$ cat src/rtl/pipeline_hazard_controller.sv
// -----------------------------------------------------------------------------
// pipeline_hazard_controller
//
// Central stall/flush scheduler for a 5-stage pipeline. Three causes are
// arbitrated in priority order: a multi-cycle data-memory access, a load-use
// dependency and a taken branch. The block also owns the data-memory
// request/acknowledge handshake, detects memory timeouts and counts the
// cycles in which the PC is held.
//
// Handshake: DMEM_REQ follows MEM_ACCESS while the controller is healthy.
// An access completes in any cycle where DMEM_REQ=1 and DMEM_ACK=1.
// DMEM_ACK with no request pending is ignored. If MEM_ACCESS drops while
// waiting, the access is treated as complete.
//
// Ports:
//   CLOCK, RESET             clock, synchronous active-high reset
//   ID_RS, ID_RT             source register fields of the instruction in ID
//   ID_USES_RS, ID_USES_RT   the ID instruction reads rs / rt
//   EXE_MEMREAD, EXE_DEST    the EXE instruction is a load, and its destination
//   BRANCH_TAKEN             branch/jump resolved taken in ID
//   MEM_ACCESS, DMEM_ACK     MEM-stage access request, and memory completion
//   DMEM_REQ                 request to data memory
//   PC_STALL, STALL_*/FLUSH_* hold / bubble controls per pipeline register
//   MEM_TIMEOUT              sticky timeout error flag
//   STALL_CYCLES             saturating count of cycles with PC_STALL=1
//   dbg_state                current FSM state (0 RUN, 1 MEM_WAIT, 2 ERROR)
// -----------------------------------------------------------------------------
module pipeline_hazard_controller #(
  parameter int TIMEOUT = 64,
  parameter int CNT_W   = 16
) (
  input  logic             CLOCK,
  input  logic             RESET,
  input  logic [4:0]       ID_RS,
  input  logic [4:0]       ID_RT,
  input  logic             ID_USES_RS,
  input  logic             ID_USES_RT,
  input  logic             EXE_MEMREAD,
  input  logic [4:0]       EXE_DEST,
  input  logic             BRANCH_TAKEN,
  input  logic             MEM_ACCESS,
  input  logic             DMEM_ACK,
  output logic             DMEM_REQ,
  output logic             PC_STALL,
  output logic             STALL_IFID,
  output logic             FLUSH_IFID,
  output logic             STALL_IDEXE,
  output logic             FLUSH_IDEXE,
  output logic             STALL_EXEMEM,
  output logic             FLUSH_EXEMEM,
  output logic             STALL_MEMWB,
  output logic             FLUSH_MEMWB,
  output logic             MEM_TIMEOUT,
  output logic [CNT_W-1:0] STALL_CYCLES,
  output logic [1:0]       dbg_state
);

  typedef enum logic [1:0] {
    ST_RUN      = 2'd0,
    ST_MEM_WAIT = 2'd1,
    ST_ERROR    = 2'd2
  } state_t;

  // Last wait-counter value allowed before giving up on the access.
  localparam logic [15:0] WAIT_LAST = 16'(TIMEOUT - 1);
  localparam logic [CNT_W-1:0] CNT_ONE = {{(CNT_W-1){1'b0}}, 1'b1};

  state_t      state;
  state_t      state_next;
  logic [15:0] wait_cnt;
  logic        mem_hold;
  logic        luh;

  // Memory stall: an access is outstanding and not completing this cycle.
  assign mem_hold = (state != ST_ERROR) && MEM_ACCESS && !DMEM_ACK;

  // Load-use: the EXE load writes a register the ID instruction reads.
  // r0 is never a real dependency.
  assign luh = EXE_MEMREAD && (EXE_DEST != 5'd0) &&
               ((ID_USES_RS && (ID_RS == EXE_DEST)) ||
                (ID_USES_RT && (ID_RT == EXE_DEST)));

  assign dbg_state   = state;
  assign MEM_TIMEOUT = (state == ST_ERROR);

  // State register, wait counter and stall-cycle counter.
  always_ff @(posedge CLOCK) begin
    if (RESET) begin
      state        <= ST_RUN;
      wait_cnt     <= 16'd0;
      STALL_CYCLES <= '0;
    end else begin
      state <= state_next;
      // Counter only runs while waiting; it is zero on every entry to MEM_WAIT.
      if (state == ST_MEM_WAIT) begin
        wait_cnt <= wait_cnt + 16'd1;
      end else begin
        wait_cnt <= 16'd0;
      end
      if (PC_STALL && (STALL_CYCLES != {CNT_W{1'b1}})) begin
        STALL_CYCLES <= STALL_CYCLES + CNT_ONE;
      end
    end
  end

  // Next-state logic. An ack in the deadline cycle wins over the timeout
  // because mem_hold is already low in that cycle.
  always_comb begin
    state_next = state;
    case (state)
      ST_RUN: begin
        if (mem_hold) state_next = ST_MEM_WAIT;
      end
      ST_MEM_WAIT: begin
        if (!mem_hold) begin
          state_next = ST_RUN;
        end else if (wait_cnt == WAIT_LAST) begin
          state_next = ST_ERROR;
        end
      end
      ST_ERROR: state_next = ST_ERROR;
      default:  state_next = ST_RUN;
    endcase
  end

  // Output logic. Priority: reset > error > memory stall > load-use > branch.
  always_comb begin
    DMEM_REQ     = 1'b0;
    PC_STALL     = 1'b0;
    STALL_IFID   = 1'b0;
    FLUSH_IFID   = 1'b0;
    STALL_IDEXE  = 1'b0;
    FLUSH_IDEXE  = 1'b0;
    STALL_EXEMEM = 1'b0;
    FLUSH_EXEMEM = 1'b0;
    STALL_MEMWB  = 1'b0;
    FLUSH_MEMWB  = 1'b0;
    if (RESET) begin
      PC_STALL     = 1'b1;
      FLUSH_IFID   = 1'b1;
      FLUSH_IDEXE  = 1'b1;
      FLUSH_EXEMEM = 1'b1;
      FLUSH_MEMWB  = 1'b1;
    end else if (state == ST_ERROR) begin
      // Freeze the front of the pipeline and keep bubbling MEM/WB.
      PC_STALL     = 1'b1;
      STALL_IFID   = 1'b1;
      STALL_IDEXE  = 1'b1;
      STALL_EXEMEM = 1'b1;
      FLUSH_MEMWB  = 1'b1;
    end else begin
      DMEM_REQ = MEM_ACCESS;
      if (mem_hold) begin
        PC_STALL     = 1'b1;
        STALL_IFID   = 1'b1;
        STALL_IDEXE  = 1'b1;
        STALL_EXEMEM = 1'b1;
        FLUSH_MEMWB  = 1'b1;
      end else if (luh) begin
        // One bubble: the load reaches MEM next cycle and can be forwarded.
        PC_STALL    = 1'b1;
        STALL_IFID  = 1'b1;
        FLUSH_IDEXE = 1'b1;
      end else if (BRANCH_TAKEN) begin
        FLUSH_IFID = 1'b1;
      end
    end
  end

endmodule

$ cat config.mk
export PLATFORM = ihp-sg13g2
export DESIGN_NAME = pipeline_hazard_controller
export DESIGN_NICKNAME = d
export VERILOG_FILES = /design/src/rtl/pipeline_hazard_controller.sv
export SDC_FILE = /design/constraint.sdc
export NUM_CORES = 1
export LEC_CHECK = 0
export CORE_MARGIN = 30
export CORE_UTILIZATION = 39
export CTS_CLUSTER_SIZE = 8
export DETAILED_ROUTE_END_ITERATION = 8
export DONT_BUFFER_PORTS = 1
export GPL_ROUTABILITY_DRIVEN = 1
export PLACE_DENSITY = 0.59
export SLEW_MARGIN = 5
export SYNTH_ARGS = -nofsm -noshare
export SYNTH_HDL_FRONTEND = slang
export SYNTH_SLANG_ARGS = --single-unit
$ cat constraint.sdc
create_clock -name CLOCK -period 1.6 [get_ports CLOCK]
set_input_delay 0.08 -clock CLOCK [delete_from_list [all_inputs] [get_ports CLOCK]]
set_output_delay 0.08 -clock CLOCK [all_outputs]
set_load 0.01 [all_outputs]
$ cat ihp-sg13g2_excerpts/config.mk
# From ihp-sg13g2/config.mk (excerpt)
# The design's config.mk overrides what is set with ?=.
export DONT_USE_CELLS += \
sg13g2_lgcp_1 \
sg13g2_sighold \
sg13g2_slgcp_1 \
sg13g2_dfrbp_2
export IO_PLACER_V ?= Metal2
export IO_PLACER_H ?= Metal3
export MIN_ROUTING_LAYER    ?= Metal2
export MAX_ROUTING_LAYER    ?= Metal5
$ cat ihp-sg13g2_excerpts/tech.lef
# From ihp-sg13g2/lef/sg13g2_tech.lef (excerpt)
LAYER Metal1
  TYPE ROUTING ;
  DIRECTION HORIZONTAL ;
  PITCH 0.42 ;
  WIDTH 0.16 ;
END Metal1
LAYER Metal2
  TYPE ROUTING ;
  DIRECTION VERTICAL ;
  PITCH 0.48 ;
  WIDTH 0.20 ;
END Metal2
LAYER Metal3
  TYPE ROUTING ;
  DIRECTION HORIZONTAL ;
  PITCH 0.42 ;
  WIDTH 0.20 ;
END Metal3
LAYER Metal4
  TYPE ROUTING ;
  DIRECTION VERTICAL ;
  PITCH 0.48 ;
  WIDTH 0.20 ;
END Metal4
LAYER Metal5
  TYPE ROUTING ;
  DIRECTION HORIZONTAL ;
  PITCH 0.42 ;
  WIDTH 0.20 ;
END Metal5
# From ihp-sg13g2/lef/sg13g2_stdcell.lef (excerpt)
SITE CoreSite
  CLASS CORE ;
  SIZE 0.48 BY 3.78 ;
END CoreSite
$ cat ihp-sg13g2_excerpts/setRC.tcl
# From ihp-sg13g2/setRC.tcl (excerpt)
# Resistance in kohm and capacitance in pF, per um of wire. Final timing uses extracted values instead.
set_layer_rc -layer Metal2 -resistance 2.53519E-03 -capacitance 1.69121E-04
set_layer_rc -layer Metal3 -resistance 1.54329E-03 -capacitance 1.82832E-04
set_layer_rc -layer Metal4 -resistance 6.31424E-04 -capacitance 1.66454E-04
set_layer_rc -layer Metal5 -resistance 6.84051E-04 -capacitance 8.57431E-05
set_wire_rc -signal -resistance 2.07259E-03 -capacitance 1.73072E-04
set_wire_rc -clock -resistance 2.48603E-03 -capacitance 1.44812E-04
$ cat ihp-sg13g2_excerpts/cells.lib
/* Excerpt of the cell library that the flow read, with its values unchanged. It holds, for a
   selection of cell families, the type with the most total area after synthesis (run 1). It also
   covers part of the worst setup path after synthesis (run 1). Delay tables are given for some arcs
   of that path. Where several tables fit an arc's edges, the slowest sets its delay; tables that
   set no delay on this path are left out. Everything else is left out. */
/* ihp-sg13g2/lib/sg13g2_stdcell_typ_1p20V_25C.lib */
library (sg13g2_stdcell_typ_1p20V_25C) {
  delay_model : table_lookup;
  capacitive_load_unit (1,pf);
  leakage_power_unit : "1pW";
  time_unit : "1ns";
  voltage_unit : "1V";
  input_threshold_pct_fall : 50;
  input_threshold_pct_rise : 50;
  nom_temperature : 25;
  nom_voltage : 1.2;
  output_threshold_pct_fall : 50;
  output_threshold_pct_rise : 50;
  slew_lower_threshold_pct_fall : 20;
  slew_lower_threshold_pct_rise : 20;
  slew_upper_threshold_pct_fall : 80;
  slew_upper_threshold_pct_rise : 80;
  operating_conditions (sg13g2_stdcell_typ_1p20V_25C) {
    process : 1;
    temperature : 25;
    voltage : 1.2;
  }
  lu_table_template (TIMING_DELAY_7x7ds1) {
    variable_1 : input_net_transition;
    variable_2 : total_output_net_capacitance;
  }
  cell (sg13g2_a21oi_1) {
    area : 9.072;
    cell_leakage_power : 114.477;
    pin (Y) {
      direction : "output";
      function : "!((A1*A2)+B1)";
    }
    pin (A1) {
      direction : "input";
      capacitance : 0.00301392;
    }
    pin (A2) {
      direction : "input";
      capacitance : 0.00304949;
    }
    pin (B1) {
      direction : "input";
      capacitance : 0.00287829;
    }
  }
  cell (sg13g2_a221oi_1) {
    area : 14.5152;
    pin (Y) {
      direction : "output";
      function : "!((A1*A2)+(B1*B2)+C1)";
      timing () {
        related_pin : "B2";
        timing_sense : negative_unate;
        timing_type : combinational;
        when : "(A1 * !A2 * B1 * !C1)";
        cell_fall (TIMING_DELAY_7x7ds1) {
          index_1 ("0.0186, 0.0966, 0.174, 0.3294, 0.6408, 1.263, 2.5074");
          index_2 ("0.001, 0.0234, 0.039, 0.0648, 0.108, 0.18, 0.3");
          values ( \
            "0.0498867, 0.144557, 0.208951, 0.315094, 0.492748, 0.787983, 1.27972", \
            "0.0800068, 0.18212, 0.247017, 0.353326, 0.530963, 0.826473, 1.31815", \
            "0.100425, 0.214726, 0.282057, 0.389489, 0.567224, 0.862767, 1.35506", \
            "0.129374, 0.268733, 0.343758, 0.457696, 0.638548, 0.934714, 1.42675", \
            "0.1694, 0.353987, 0.444873, 0.575019, 0.771857, 1.07811, 1.5724", \
            "0.220905, 0.479876, 0.597688, 0.762222, 0.994104, 1.3355, 1.85523", \
            "0.286116, 0.650508, 0.818112, 1.03769, 1.33628, 1.75066, 2.34459" \
          );
        }
      }
    }
    pin (A1) {
      direction : "input";
      capacitance : 0.00296655;
    }
    pin (A2) {
      direction : "input";
      capacitance : 0.00300247;
    }
    pin (B1) {
      direction : "input";
      capacitance : 0.00292453;
    }
    pin (B2) {
      direction : "input";
      capacitance : 0.00302059;
    }
    pin (C1) {
      direction : "input";
      capacitance : 0.0028559;
    }
  }
  cell (sg13g2_dfrbpq_1) {
    area : 48.9888;
    cell_leakage_power : 510.516;
    pin (Q) {
      direction : "output";
      function : "IQ";
      timing () {
        related_pin : "CLK";
        timing_sense : non_unate;
        timing_type : rising_edge;
        cell_rise (TIMING_DELAY_7x7ds1) {
          index_1 ("0.0186, 0.0966, 0.174, 0.3294, 0.6408, 1.263, 2.5074");
          index_2 ("0.001, 0.0234, 0.039, 0.0648, 0.108, 0.18, 0.3");
          values ( \
            "0.156312, 0.221556, 0.264872, 0.336742, 0.456284, 0.655461, 0.98727", \
            "0.193883, 0.259702, 0.303134, 0.374646, 0.494267, 0.693571, 1.02603", \
            "0.219552, 0.28525, 0.328671, 0.400172, 0.519756, 0.718981, 1.05283", \
            "0.258003, 0.323679, 0.367198, 0.438686, 0.558207, 0.75734, 1.0894", \
            "0.313349, 0.378983, 0.422406, 0.494019, 0.613563, 0.812697, 1.14462", \
            "0.389671, 0.455303, 0.498808, 0.570266, 0.689911, 0.889149, 1.22102", \
            "0.492522, 0.55849, 0.601935, 0.673454, 0.793027, 0.992345, 1.32417" \
          );
        }
      }
    }
    pin (CLK) {
      direction : "input";
      capacitance : 0.00276968;
    }
    pin (D) {
      direction : "input";
      capacitance : 0.00141962;
    }
    pin (RESET_B) {
      direction : "input";
      capacitance : 0.00508666;
    }
    ff (IQ,IQN) {
      clear : "RESET_B'";
      clocked_on : "CLK";
      next_state : "D";
    }
  }
  cell (sg13g2_nand3_1) {
    area : 9.072;
    cell_leakage_power : 87.1848;
    pin (Y) {
      direction : "output";
      function : "!(A*B*C)";
    }
    pin (A) {
      direction : "input";
      capacitance : 0.00287977;
    }
    pin (B) {
      direction : "input";
      capacitance : 0.00300949;
    }
    pin (C) {
      direction : "input";
      capacitance : 0.00297917;
    }
  }
  cell (sg13g2_nor2_1) {
    area : 7.2576;
    cell_leakage_power : 82.9235;
    pin (Y) {
      direction : "output";
      function : "!(A+B)";
    }
    pin (A) {
      direction : "input";
      capacitance : 0.00304068;
    }
    pin (B) {
      direction : "input";
      capacitance : 0.00291906;
    }
  }
  cell (sg13g2_xnor2_1) {
    area : 14.5152;
    pin (Y) {
      direction : "output";
      function : "!(A^B)";
      timing () {
        related_pin : "B";
        timing_sense : positive_unate;
        timing_type : combinational;
        when : "A";
        cell_fall (TIMING_DELAY_7x7ds1) {
          index_1 ("0.0186, 0.0966, 0.174, 0.3294, 0.6408, 1.263, 2.5074");
          index_2 ("0.001, 0.0234, 0.039, 0.0648, 0.108, 0.18, 0.3");
          values ( \
            "0.0719399, 0.16319, 0.226812, 0.332832, 0.510714, 0.807499, 1.30246", \
            "0.103958, 0.197621, 0.261463, 0.36738, 0.544958, 0.841922, 1.3369", \
            "0.124748, 0.219568, 0.283388, 0.389361, 0.566959, 0.863857, 1.35867", \
            "0.154555, 0.252014, 0.315671, 0.421833, 0.598694, 0.895938, 1.39053", \
            "0.19492, 0.296388, 0.360298, 0.466335, 0.643191, 0.939194, 1.43381", \
            "0.244924, 0.354675, 0.419307, 0.524735, 0.701758, 0.997893, 1.49123", \
            "0.304219, 0.432399, 0.497355, 0.60497, 0.782212, 1.07803, 1.5721" \
          );
        }
      }
    }
    pin (A) {
      direction : "input";
      capacitance : 0.00562179;
    }
    pin (B) {
      direction : "input";
      capacitance : 0.00508831;
    }
  }
  cell (sg13g2_xor2_1) {
    area : 14.5152;
    cell_leakage_power : 184.817;
    pin (X) {
      direction : "output";
      function : "(A^B)";
    }
    pin (A) {
      direction : "input";
      capacitance : 0.00574527;
    }
    pin (B) {
      direction : "input";
      capacitance : 0.00513561;
    }
  }
}
The excerpt's cells in the synthesized netlist (run 1)
- instances and area (cell type ; count ; total area (um^2)):
    dfrbpq_1 ; 34 ; 1665.6
    xor2_1 ; 19 ; 275.8
    nor2_1 ; 29 ; 210.5
    nand3_1 ; 18 ; 163.3
    xnor2_1 ; 11 ; 159.7
    a21oi_1 ; 12 ; 108.9
    a221oi_1 ; 6 ; 87.1
    types not in the excerpt (22) ; 96 ; 903.5
    all cells ; 225 ; 3574.3

Cell delays on the worst setup path before layout (run 1)
OpenSTA, ideal clock, no wires.
- path kind: reg2reg
- clock arrival at the launching flip-flop: 0.0000 ns
- arcs (cell type ; pins ; edge in and out ; input slew (ns) ; output load (pF) ; arc delay (ns)):
    dfrbpq_1 ; CLK -> Q ; rise -> rise ; 0.0000 ; 0.0191 ; 0.2001
    nand4_1 ; D -> Y ; rise -> fall ; 0.0868 ; 0.0179 ; 0.2418
    nor4_2 ; A -> Y ; fall -> rise ; 0.2293 ; 0.0299 ; 0.3394
    a221oi_1 ; B2 -> Y ; rise -> fall ; 0.3125 ; 0.0022 ; 0.1338
    nor2b_1 ; B_N -> Y ; fall -> fall ; 0.0912 ; 0.0051 ; 0.1000
    xnor2_1 ; B -> Y ; fall -> fall ; 0.0624 ; 0.0028 ; 0.0975
    nor2_1 ; B -> Y ; fall -> rise ; 0.0453 ; 0.0014 ; 0.0458
- data arrival time: 1.1584 ns
- data required time: 1.4778 ns
- setup slack: 0.3195 ns

==> results.tsv, run 1 <==
metric	value	unit
outcome	finished clean	
global-route wire length before repair	10.3	mm
crit path DAT	1340	ps
via/cell ratio	5.70	
Cell variety after synth	29	
post-route setup TNS	0	ps
mean post-synth cell area	15.9	um^2
reg2reg end	STALL_CYCLES[9]	
Post-Synthesis Cells	225	
number of buffers created by CTS	9	
postcts setup bufs	0	
max capacitance violation total	0	
multiplexer share of the synthesized area	0.508	%
initial antenna violation count	0	
HP Class	in -> reg	
Layout Nets	296	
Tot GR Track Use	3.96	%
combinational power share	4.4	%
Rows	25	
port buffer count	0	
crit end category	output port	
share of cells above drive strength 1	4.33	%
I/O pins	52	
Mapped Area	3570	um^2
largest family of logic cells by synthesized area	simple AND/OR/NAND/NOR gates	
post-synthesis sequential area ratio	46.6	%
Setup crit start kind	register	
placer congestion estimate	0.584	
Die Width	156	um
largest net degree at the start of global routing	18	
vias in the first global route	1534	
Chip Height	156	um
fin crit share	88.9	%
clk sinks	34	
Well Taps	0	
WP data required	1520	ps
max-fanout violation count	0	
Crit Path Max Fanout	8	
Pleak	317	nW
crit path time final	1420	ps
RR Startpoint	STALL_CYCLES[8]	
WS Path Type	reg -> out	
CTS tree	built	
DR pass1 iterations	4	
Worst-Margin Slew	360	ps
total number of vias	1578	
Slew Viols, Final	0	
Synth area leaders	dfrbpq_1, xor2_1, nor2_1	
Fin. Hold Viols	0	
simple-gate share of the synthesized area	26.8	%
drt total wl	7.08	mm
Max rail drop VDD	2640	uV
register share of total power	69.7	%
area share of the largest cell type after synthesis	46.6	%
root buffer cell	buf_4	
Setup Skew	3.74	ps
Clk pin slew, worst setup/hold paths	40	ps
top-count cell post-synth	dfrbpq_1	
internal power	1.40	mW
Remaining DRCs	0	
WL/cell	25.5	um
register bit total from synthesis	34	
largest area contributor in the netlist	dfrbpq_1	
yosys warns	1	
CTS Buffer Depth	2	
H-tree levels	3	
fmax	703	MHz
Max-slew headroom	85.6	%
hold depth	2	
final instance area	4010	um^2
reg2reg path depth	6	
Top FF cell, synth	dfrbpq_1	
clock share of power	25.8	%
Iter 0 DRT Violations	51	
PwrDens	413	nW/um^2
hold wc startpoint	RESET	
RSZ-0062 raised after global routing	false	
initial core utilization	39.8	%
Layout area overhead	12.3	%
Sw Pwr	260	uW
dpl hpwl	5.47	mm
Hold Crit Endpoint	STALL_CYCLES[1]	
R2R setup slack	180	ps
endpoints failing setup	0	
Clk Latency, worst-skew pair	230	ps
switch share	15.7	%
xor-xnor portion of the synthesized cell area	12.2	%
die area	24300	um^2
CORE AREA	8980	um^2
antenna cells	0	
Compound-Gate Fraction of Synth Area	9.14	%
post-place instance area	3820	um^2
ANT nets after route	0	
Commonest cells post-synth	dfrbpq_1, nor2_1, xor2_1, nand3_1, a21oi_1	
total congestion overflow	0	
==> logic make-up after synthesis <==
family	Yosys count
multiplexers	1
AO/OA/AOI/OAI	29
flip-flops	34
other	2
XOR/XNOR	30
buffers and inverters	24
AND/OR/NAND/NOR	105
==> cells in the final DEF (no fill, tap or decap), types with 2 or more instances in the layout <==
| cell | synthesis | final |
|---|---|---|
| nand2b_1 | 3 | 3 |
| xor2_1 | 19 | 19 |
| a221oi_1 | 6 | 6 |
| tiehi | 1 | 34 |
| dfrbpq_1 | 34 | 34 |
| buf_4 | 0 | 9 |
| nand3_1 | 18 | 18 |
| and4_1 | 4 | 4 |
| buf_1 | 11 | 15 |
| a21o_1 | 8 | 8 |
| o21ai_1 | 2 | 2 |
| or2_1 | 3 | 3 |
| nor2b_1 | 8 | 8 |
| nand2_1 | 9 | 9 |
| nor3_1 | 8 | 8 |
| nor2_1 | 29 | 29 |
| a21oi_1 | 12 | 12 |
| nor4_1 | 8 | 8 |
| xnor2_1 | 11 | 11 |
| and2_1 | 5 | 5 |
| inv_1 | 11 | 17 |
| nand4_1 | 6 | 6 |
==> how the worst max path moves through the flow <==
stage	start	depth (start not counted)	to	slack (ps)
5_1_grt	dbg_state[1]	6	FLUSH_IFID	10
4_1_cts	dbg_state[1]	6	FLUSH_IFID	110
6_report	dbg_state[1]	6	FLUSH_IFID	180
3_5_place_dp	STALL_CYCLES[8]	6	STALL_CYCLES[9]	190
2_1_floorplan	STALL_CYCLES[8]	6	STALL_CYCLES[2]	320
3_3_place_gp	STALL_CYCLES[7]	6	STALL_CYCLES[9]	240
==> final cells by class <==
type                       instances  area, um^2
fill                             569        4970
multi-input combinational        165        1740
sequential                        34        1670
tie                               35         254
timing repair buffer              17         134
clock buffer                       9         131
inverter                          11        59.9
clock inverter                     6        32.7
==> state kept, by name, indices dropped and copies added, names as in the netlist <==
signal and flops:
STALL_CYCLES 16, dbg_state 2, wait_cnt 16
==> routing by layer <==
metal	wire [um]	vias to the layer above	GRT usage, %
Metal1	-	864	-
Metal4	44	0	0
Metal3	3640	13	7.18
Metal5	0	-	0
Metal2	3390	701	8.79
==> per-stage QoR <==
step	util [%]	hold slack [ps]	power, mW	cells	setup WS [ps]
4_1_cts	44.5	18.6	1.67	275	114
3_3_place_gp	42.5	150	1.23	259	238
5_1_grt	44.7	2.77	1.72	277	13.1
3_5_place_dp	42.5	149	1.23	259	193
2_1_floorplan	-	216	1.23	258	319
6_report	44.7	16.0	1.66	277	178
==> what timing repair did <==
item | CTS | global route
resized for setup | 0 | 1
hold buffers | 1 | 0
setup endpoints to repair | 0 | 2
endpoints found under the hold margin | 17 | 0
==> worst max-delay path, cell delays in order (launching register included) <==
cell and delay (ps):
dfrbpq_1 260, nor2b_1 190, nor2b_2 120, o21ai_1 150
buf_2 190, inv_1 50, a21o_1 150
==> power by group through the flow <==
stage               Combinational [mW]  Clock, mW  Sequential, mW
global route                    0.0824      0.486            1.15
CTS                             0.0713      0.445            1.15
finish                          0.0735      0.428            1.15
floorplan                       0.0567          0            1.17
detailed placement              0.0654          0            1.17
global placement                0.0647          0            1.17
Note: power is estimated with default switching activity, not from simulation.
==> inputs of run 2 (changes only) <==
--- a/config.mk
+++ b/config.mk
@@ -5,13 +5,15 @@
 export SDC_FILE = /design/constraint.sdc
 export NUM_CORES = 1
 export LEC_CHECK = 0
+export CELL_PAD_IN_SITES_DETAIL_PLACEMENT = 1
+export CELL_PAD_IN_SITES_GLOBAL_PLACEMENT = 1
 export CORE_MARGIN = 30
 export CORE_UTILIZATION = 39
 export CTS_CLUSTER_SIZE = 8
 export DETAILED_ROUTE_END_ITERATION = 8
 export DONT_BUFFER_PORTS = 1
 export GPL_ROUTABILITY_DRIVEN = 1
-export PLACE_DENSITY = 0.59
+export PLACE_DENSITY = 0.71
 export SLEW_MARGIN = 5
 export SYNTH_ARGS = -nofsm -noshare
 export SYNTH_HDL_FRONTEND = slang
==> run 2 against run 1 <==
Core utilization grew 0.14 points. Design area grew 0.32%. Combinational power grew 2%. Sequential power is essentially flat. Worst hold slack lost 5.6 ps. Critical endpoint unchanged. Flip-flop and latch count is the same. Clock power grew 2%. Sequential share of layout area shrank 0.13 points. Total power grew 0.64%.
==> results.tsv, run 2 (synthesis results as in run 1) <==
metric	value	unit	change
Pleak	297	nW	was 317 nW
Tot Pwr	1.67	mW	was 1.66 mW
CP peak stage delay	260	ps	about the same
drt total wl	7.63	mm	was 7.08 mm
fmax	699	MHz	was 703 MHz
Worst-Margin Slew	359	ps	was 360 ps
I/O pins	52		unchanged
crit path DAT	1350	ps	was 1340 ps
max capacitance violation total	0		unchanged
CTS Buffer Depth	2		unchanged
antenna cells	0		unchanged
via/cell ratio	5.65		was 5.70
Max-slew headroom	85.7	%	was 85.6%
Rows	25		unchanged
Setup Skew	7.44	ps	was 3.74 ps
outcome	finished clean		unchanged
PwrDens	414	nW/um^2	was 413 nW/um^2
worst path cell trace	nor2b_2 -> nor2b_2 -> o21ai_1 -> buf_2 -> inv_1 -> a21o_1		was nor2b_1 -> nor2b_2 -> o21ai_1 -> buf_2 -> inv_1 -> a21o_1
Tot GR Track Use	4.33	%	was 3.96%
Iter 0 DRT Violations	124		was 51
initial core utilization	39.8	%	unchanged
crit path time final	1430	ps	was 1420 ps
endpoints failing setup	0		unchanged
global-route wire length before repair	11.4	mm	was 10.3 mm
Fillers	628		was 569
Setup crit start kind	register		unchanged
dpl hpwl	5.95	mm	was 5.47 mm
H-tree levels	3		unchanged
WL/cell	27.6	um	was 25.5 um
largest net degree at the start of global routing	17		was 18
Fin. Hold Viols	0		unchanged
most frequent CP cell	nor2b_2		
Slowest-stage cell, CP	dfrbpq_1		unchanged
share of cells above drive strength 1	4.69	%	was 4.33%
Crit Path Max Fanout	8		unchanged
final instance area	4030	um^2	was 4010 um^2
Slew Viols, Final	0		unchanged
Finished Core Util	44.8	%	was 44.7%
hold depth	2		unchanged
Well Taps	0		unchanged
CP bufs+invs	2		unchanged
commonest non-fill, non-tap cells in the layout	dfrbpq_1, tiehi, nor2_1		unchanged
Clk Latency, worst-skew pair	230	ps	about the same
CORE AREA	8980	um^2	unchanged
CTS tree	built		unchanged
placer congestion estimate	0.607		was 0.584
number of cells on the critical path	6		unchanged
crit end category	output port		unchanged
Clk pin slew, worst setup/hold paths	40	ps	about the same
port buffer count	0		unchanged
Remaining DRCs	0		unchanged
Layout area overhead	12.6	%	was 12.3%
number of buffers created by CTS	9		unchanged
WS Path Type	reg -> out		unchanged
ANT nets after route	0		unchanged
total number of vias	1566		was 1578
post-route setup TNS	0	ps	unchanged
CP top delay family	compound AO/OA/AOI/OAI gates		was simple AND/OR/NAND/NOR gates
max-fanout violation count	0		unchanged
WP data required	1520	ps	about the same
root buffer cell	buf_4		unchanged
reg2reg path depth	6		unchanged
Die Width	156	um	unchanged
post-place instance area	3790	um^2	was 3820 um^2
clk sinks	34		unchanged
Chip Height	156	um	unchanged
Max rail drop VDD	2440	uV	was 2640 uV
die area	24300	um^2	unchanged
Layout Nets	296		unchanged
vias in the first global route	1694		was 1534
total congestion overflow	0		unchanged
DR pass1 iterations	5		was 4
HP Class	in -> reg		unchanged
RSZ-0062 raised after global routing	false		unchanged
initial antenna violation count	0		unchanged
fin crit share	89.4	%	was 88.9%
-- run 2: repair_timing --
action                                  4_1_cts  5_1_grt
resized for setup                             1        1
hold buffers                                  2        0
endpoints found under the setup margin        1        3
gates cloned                                  0        0
setup buffers                                 0        3
endpoints found under the hold margin        16        0
pin swaps                                     0        0
-- run 2: path summary, 6_finish.rpt --
check | slack [ps] | startpoint | endpoint
min | 10 | MEM_ACCESS | dbg_state[0]
min reg2reg | 310 | wait_cnt[0] | wait_cnt[0]
max | 170 | dbg_state[1] | FLUSH_IFID
max reg2reg | 170 | STALL_CYCLES[10] | STALL_CYCLES[9]
-- run 2: stage by stage --
stage               worst slack [ps]  instances  hold slack, ps
global route                    36.8        277            9.46
finish                           170        277            10.4
global placement                 180        255             152
floorplan                        319        258             216
CTS                             45.8        272            4.29
detailed placement               174        255             155
-- run 2: metal layers --
layer / global-route usage (%) / vias to the layer above / share of wire (%) / wire length (um)
Metal3: 7.15 / 6 / 48 / 3630
Metal2: 10.6 / 696 / 52 / 3980
Metal4: 0 / 0 / 0.24 / 18
Metal1: - / 864 / - / -
Metal5: 0 / - / 0 / 0
-- run 2: area by class of cell --
type | count | area (um^2) | area share (%)
Inverter | 11 | 59.9 | 1.49
Sequential cell | 34 | 1670 | 41.4
Timing Repair Buffer | 17 | 143 | 3.56
Clock inverter | 6 | 32.7 | 0.811
Clock buffer | 9 | 131 | 3.24
Multi-Input combinational cell | 165 | 1740 | 43.2
Tie cell | 35 | 254 | 6.31
-- run 2: where the power goes --
part	internal (mW)	switching, mW	total (mW)
Combinational	0.0279	0.0473	0.0753
Clock	0.217	0.217	0.435
Sequential	1.15	0.00441	1.16
-- run 2: worst reg2reg max path: stages (launching register included) --
cell and delay [ps]:
dfrbpq_1 260, nand4_1 220, buf_1 150, nor3_1 320, nor4_1 150, a21o_1 140
a21oi_1 60
==> inputs of run 3 (changes only) <==
--- a/config.mk
+++ b/config.mk
@@ -13,6 +13,7 @@
 export DETAILED_ROUTE_END_ITERATION = 8
 export DONT_BUFFER_PORTS = 1
 export GPL_ROUTABILITY_DRIVEN = 1
+export GPL_TIMING_DRIVEN = 0
 export PLACE_DENSITY = 0.71
 export SLEW_MARGIN = 5
 export SYNTH_ARGS = -nofsm -noshare
==> run 3 against run 2 <==
Sequential share of layout area decreased by 0.80 points. Clock-buffer cell count unchanged. Total power about the same. Critical endpoint is now STALL_CYCLES[6].
==> results.tsv, run 3 (synthesis results as in run 1) <==
metric	value	unit	change
total congestion overflow	0		unchanged
port buffer count	0		unchanged
share of cells above drive strength 1	6.27	%	was 4.69%
vias in the first global route	1633		was 1694
Setup crit start kind	register		unchanged
Iter 0 DRT Violations	58		was 124
Metal3 wire len	3.71	mm	was 3.63 mm
initial core utilization	39.8	%	unchanged
crit end category	register		was output port
hold wc startpoint	DMEM_ACK		was MEM_ACCESS
reg2reg end	STALL_CYCLES[6]		was STALL_CYCLES[9]
Hold Crit Endpoint	dbg_state[0]		unchanged
Worst Slack Setup Final	124	ps	was 170 ps
most common cell after layout, fill and taps aside	tiehi		
placer congestion estimate	0.620		was 0.607
Worst-Margin Slew	344	ps	was 359 ps
Crit Path Max Fanout	8		unchanged
R2R setup slack	120	ps	was 170 ps
Pleak	285	nW	was 297 nW
Tot Pwr	1.67	mW	about the same
Slew Viols, Final	0		unchanged
hold depth	2		unchanged
crit path time final	1480	ps	was 1430 ps
worst hold slack	45.4	ps	was 10.4 ps
Fin. Hold Viols	0		unchanged
CORE AREA	8980	um^2	unchanged
reg2reg path depth	8		was 6
PwrDens	405	nW/um^2	was 414 nW/um^2
CP peak stage delay	280	ps	was 260 ps
CP bufs+invs	2		unchanged
Metal4 WL	26	um	was 18 um
Tot GR Track Use	4.24	%	was 4.33%
Clk Latency, worst-skew pair	220	ps	was 230 ps
CTS Buffer Depth	2		unchanged
worst path cell trace	nand4_1 -> buf_4 -> nor4_2 -> buf_1 -> a221oi_1 -> nor2b_1 -> xnor2_1 -> nor2_1		was nor2b_2 -> nor2b_2 -> o21ai_1 -> buf_2 -> inv_1 -> a21o_1
Die Width	156	um	unchanged
clk sinks	34		unchanged
initial antenna violation count	0		unchanged
DRT Metal2 WL	3.90	mm	was 3.98 mm
Finished Core Util	45.8	%	was 44.8%
fmax	678	MHz	was 699 MHz
endpoints failing setup	0		unchanged
WS Path Type	reg -> reg		was reg -> out
Well Taps	0		unchanged
WP data required	1700	ps	was 1520 ps
root buffer cell	buf_4		unchanged
via/cell ratio	5.57		was 5.65
drt total wl	7.64	mm	was 7.63 mm
commonest non-fill, non-tap cells in the layout	tiehi, dfrbpq_1, nor2_1		was dfrbpq_1, tiehi, nor2_1
Layout area overhead	15.0	%	was 12.6%
ANT nets after route	0		unchanged
outcome	finished clean		unchanged
Remaining DRCs	0		unchanged
Layout Nets	306		was 296
Fillers	659		was 628
Clk pin slew, worst setup/hold paths	40	ps	about the same
Slowest-stage cell, CP	dfrbpq_1		unchanged
WL/cell	26.6	um	was 27.6 um
CTS tree	built		unchanged
Max rail drop VDD	3430	uV	was 2440 uV
CP top delay family	simple AND/OR/NAND/NOR gates		was compound AO/OA/AOI/OAI gates
DP Worst Slack	36.6	ps	was 174 ps
antenna cells	0		unchanged
Setup Skew	4.65	ps	was 7.44 ps
dpl hpwl	6.13	mm	was 5.95 mm
HP Class	in -> reg		unchanged
global-route wire length before repair	11.1	mm	was 11.4 mm
die area	24300	um^2	unchanged
number of buffers created by CTS	9		unchanged
DR pass1 iterations	4		was 5
Rows	25		unchanged
RR Startpoint	STALL_CYCLES[0]		was STALL_CYCLES[10]
fin crit share	92.2	%	was 89.4%
H-tree levels	3		unchanged
Chip Height	156	um	unchanged
largest net degree at the start of global routing	9		was 17
Max-slew headroom	86.3	%	was 85.7%
I/O pins	52		unchanged
max capacitance violation total	0		unchanged
total number of vias	1599		was 1566
crit path DAT	1570	ps	was 1350 ps
post-route setup TNS	0	ps	unchanged
max-fanout violation count	0		unchanged
-- run 3: routing by layer --
metal / share of wire [%] / GRT usage [%] / vias up
Metal1: - / - / 885
Metal2: 51 / 10.0 / 706
Metal3: 49 / 7.21 / 8
Metal4: 0.34 / 0 / 0
Metal5: 0 / 0 / -
-- run 3: timing repair --
item,in CTS,in global routing
endpoints found under the hold margin,0,1
pin swaps,0,2
resized for setup,2,1
cloned,0,0
setup buffers,0,6
hold buffers,0,1
endpoints found under the setup margin,3,8
-- run 3: per-stage QoR --
step	instance area, um^2	std cells
after floorplan	3810	258
after global placement	3810	258
after detailed placement	3860	265
after CTS	4030	280
after global routing	4110	287
final	4110	287
-- run 3: area by class of cell --
cell class	count	area [um^2]	share of cell area, %
clock inverter	6	32.7	0.795
tie	35	254	6.18
multi-input combinational	165	1740	42.3
buffer	13	98.0	2.38
timing repair buffer	14	127	3.09
sequential	34	1670	40.6
clock buffer	9	131	3.18
inverter	11	59.9	1.46
-- run 3: how the worst max path moves through the flow --
stage	slack (ps)	cells past startpoint	startpoint	to
finish	120	8	STALL_CYCLES[0]	STALL_CYCLES[6]
global route	-7	8	STALL_CYCLES[0]	STALL_CYCLES[4]
CTS	30	7	dbg_state[1]	FLUSH_IFID
detailed placement	40	7	dbg_state[1]	STALL_CYCLES[12]
global placement	70	6	STALL_CYCLES[7]	STALL_CYCLES[6]
floorplan	320	6	STALL_CYCLES[8]	STALL_CYCLES[2]
-- run 3: power breakdown --
group          switching, mW  internal, mW
sequential           0.00528          1.15
clock                  0.210         0.217
combinational         0.0512        0.0290
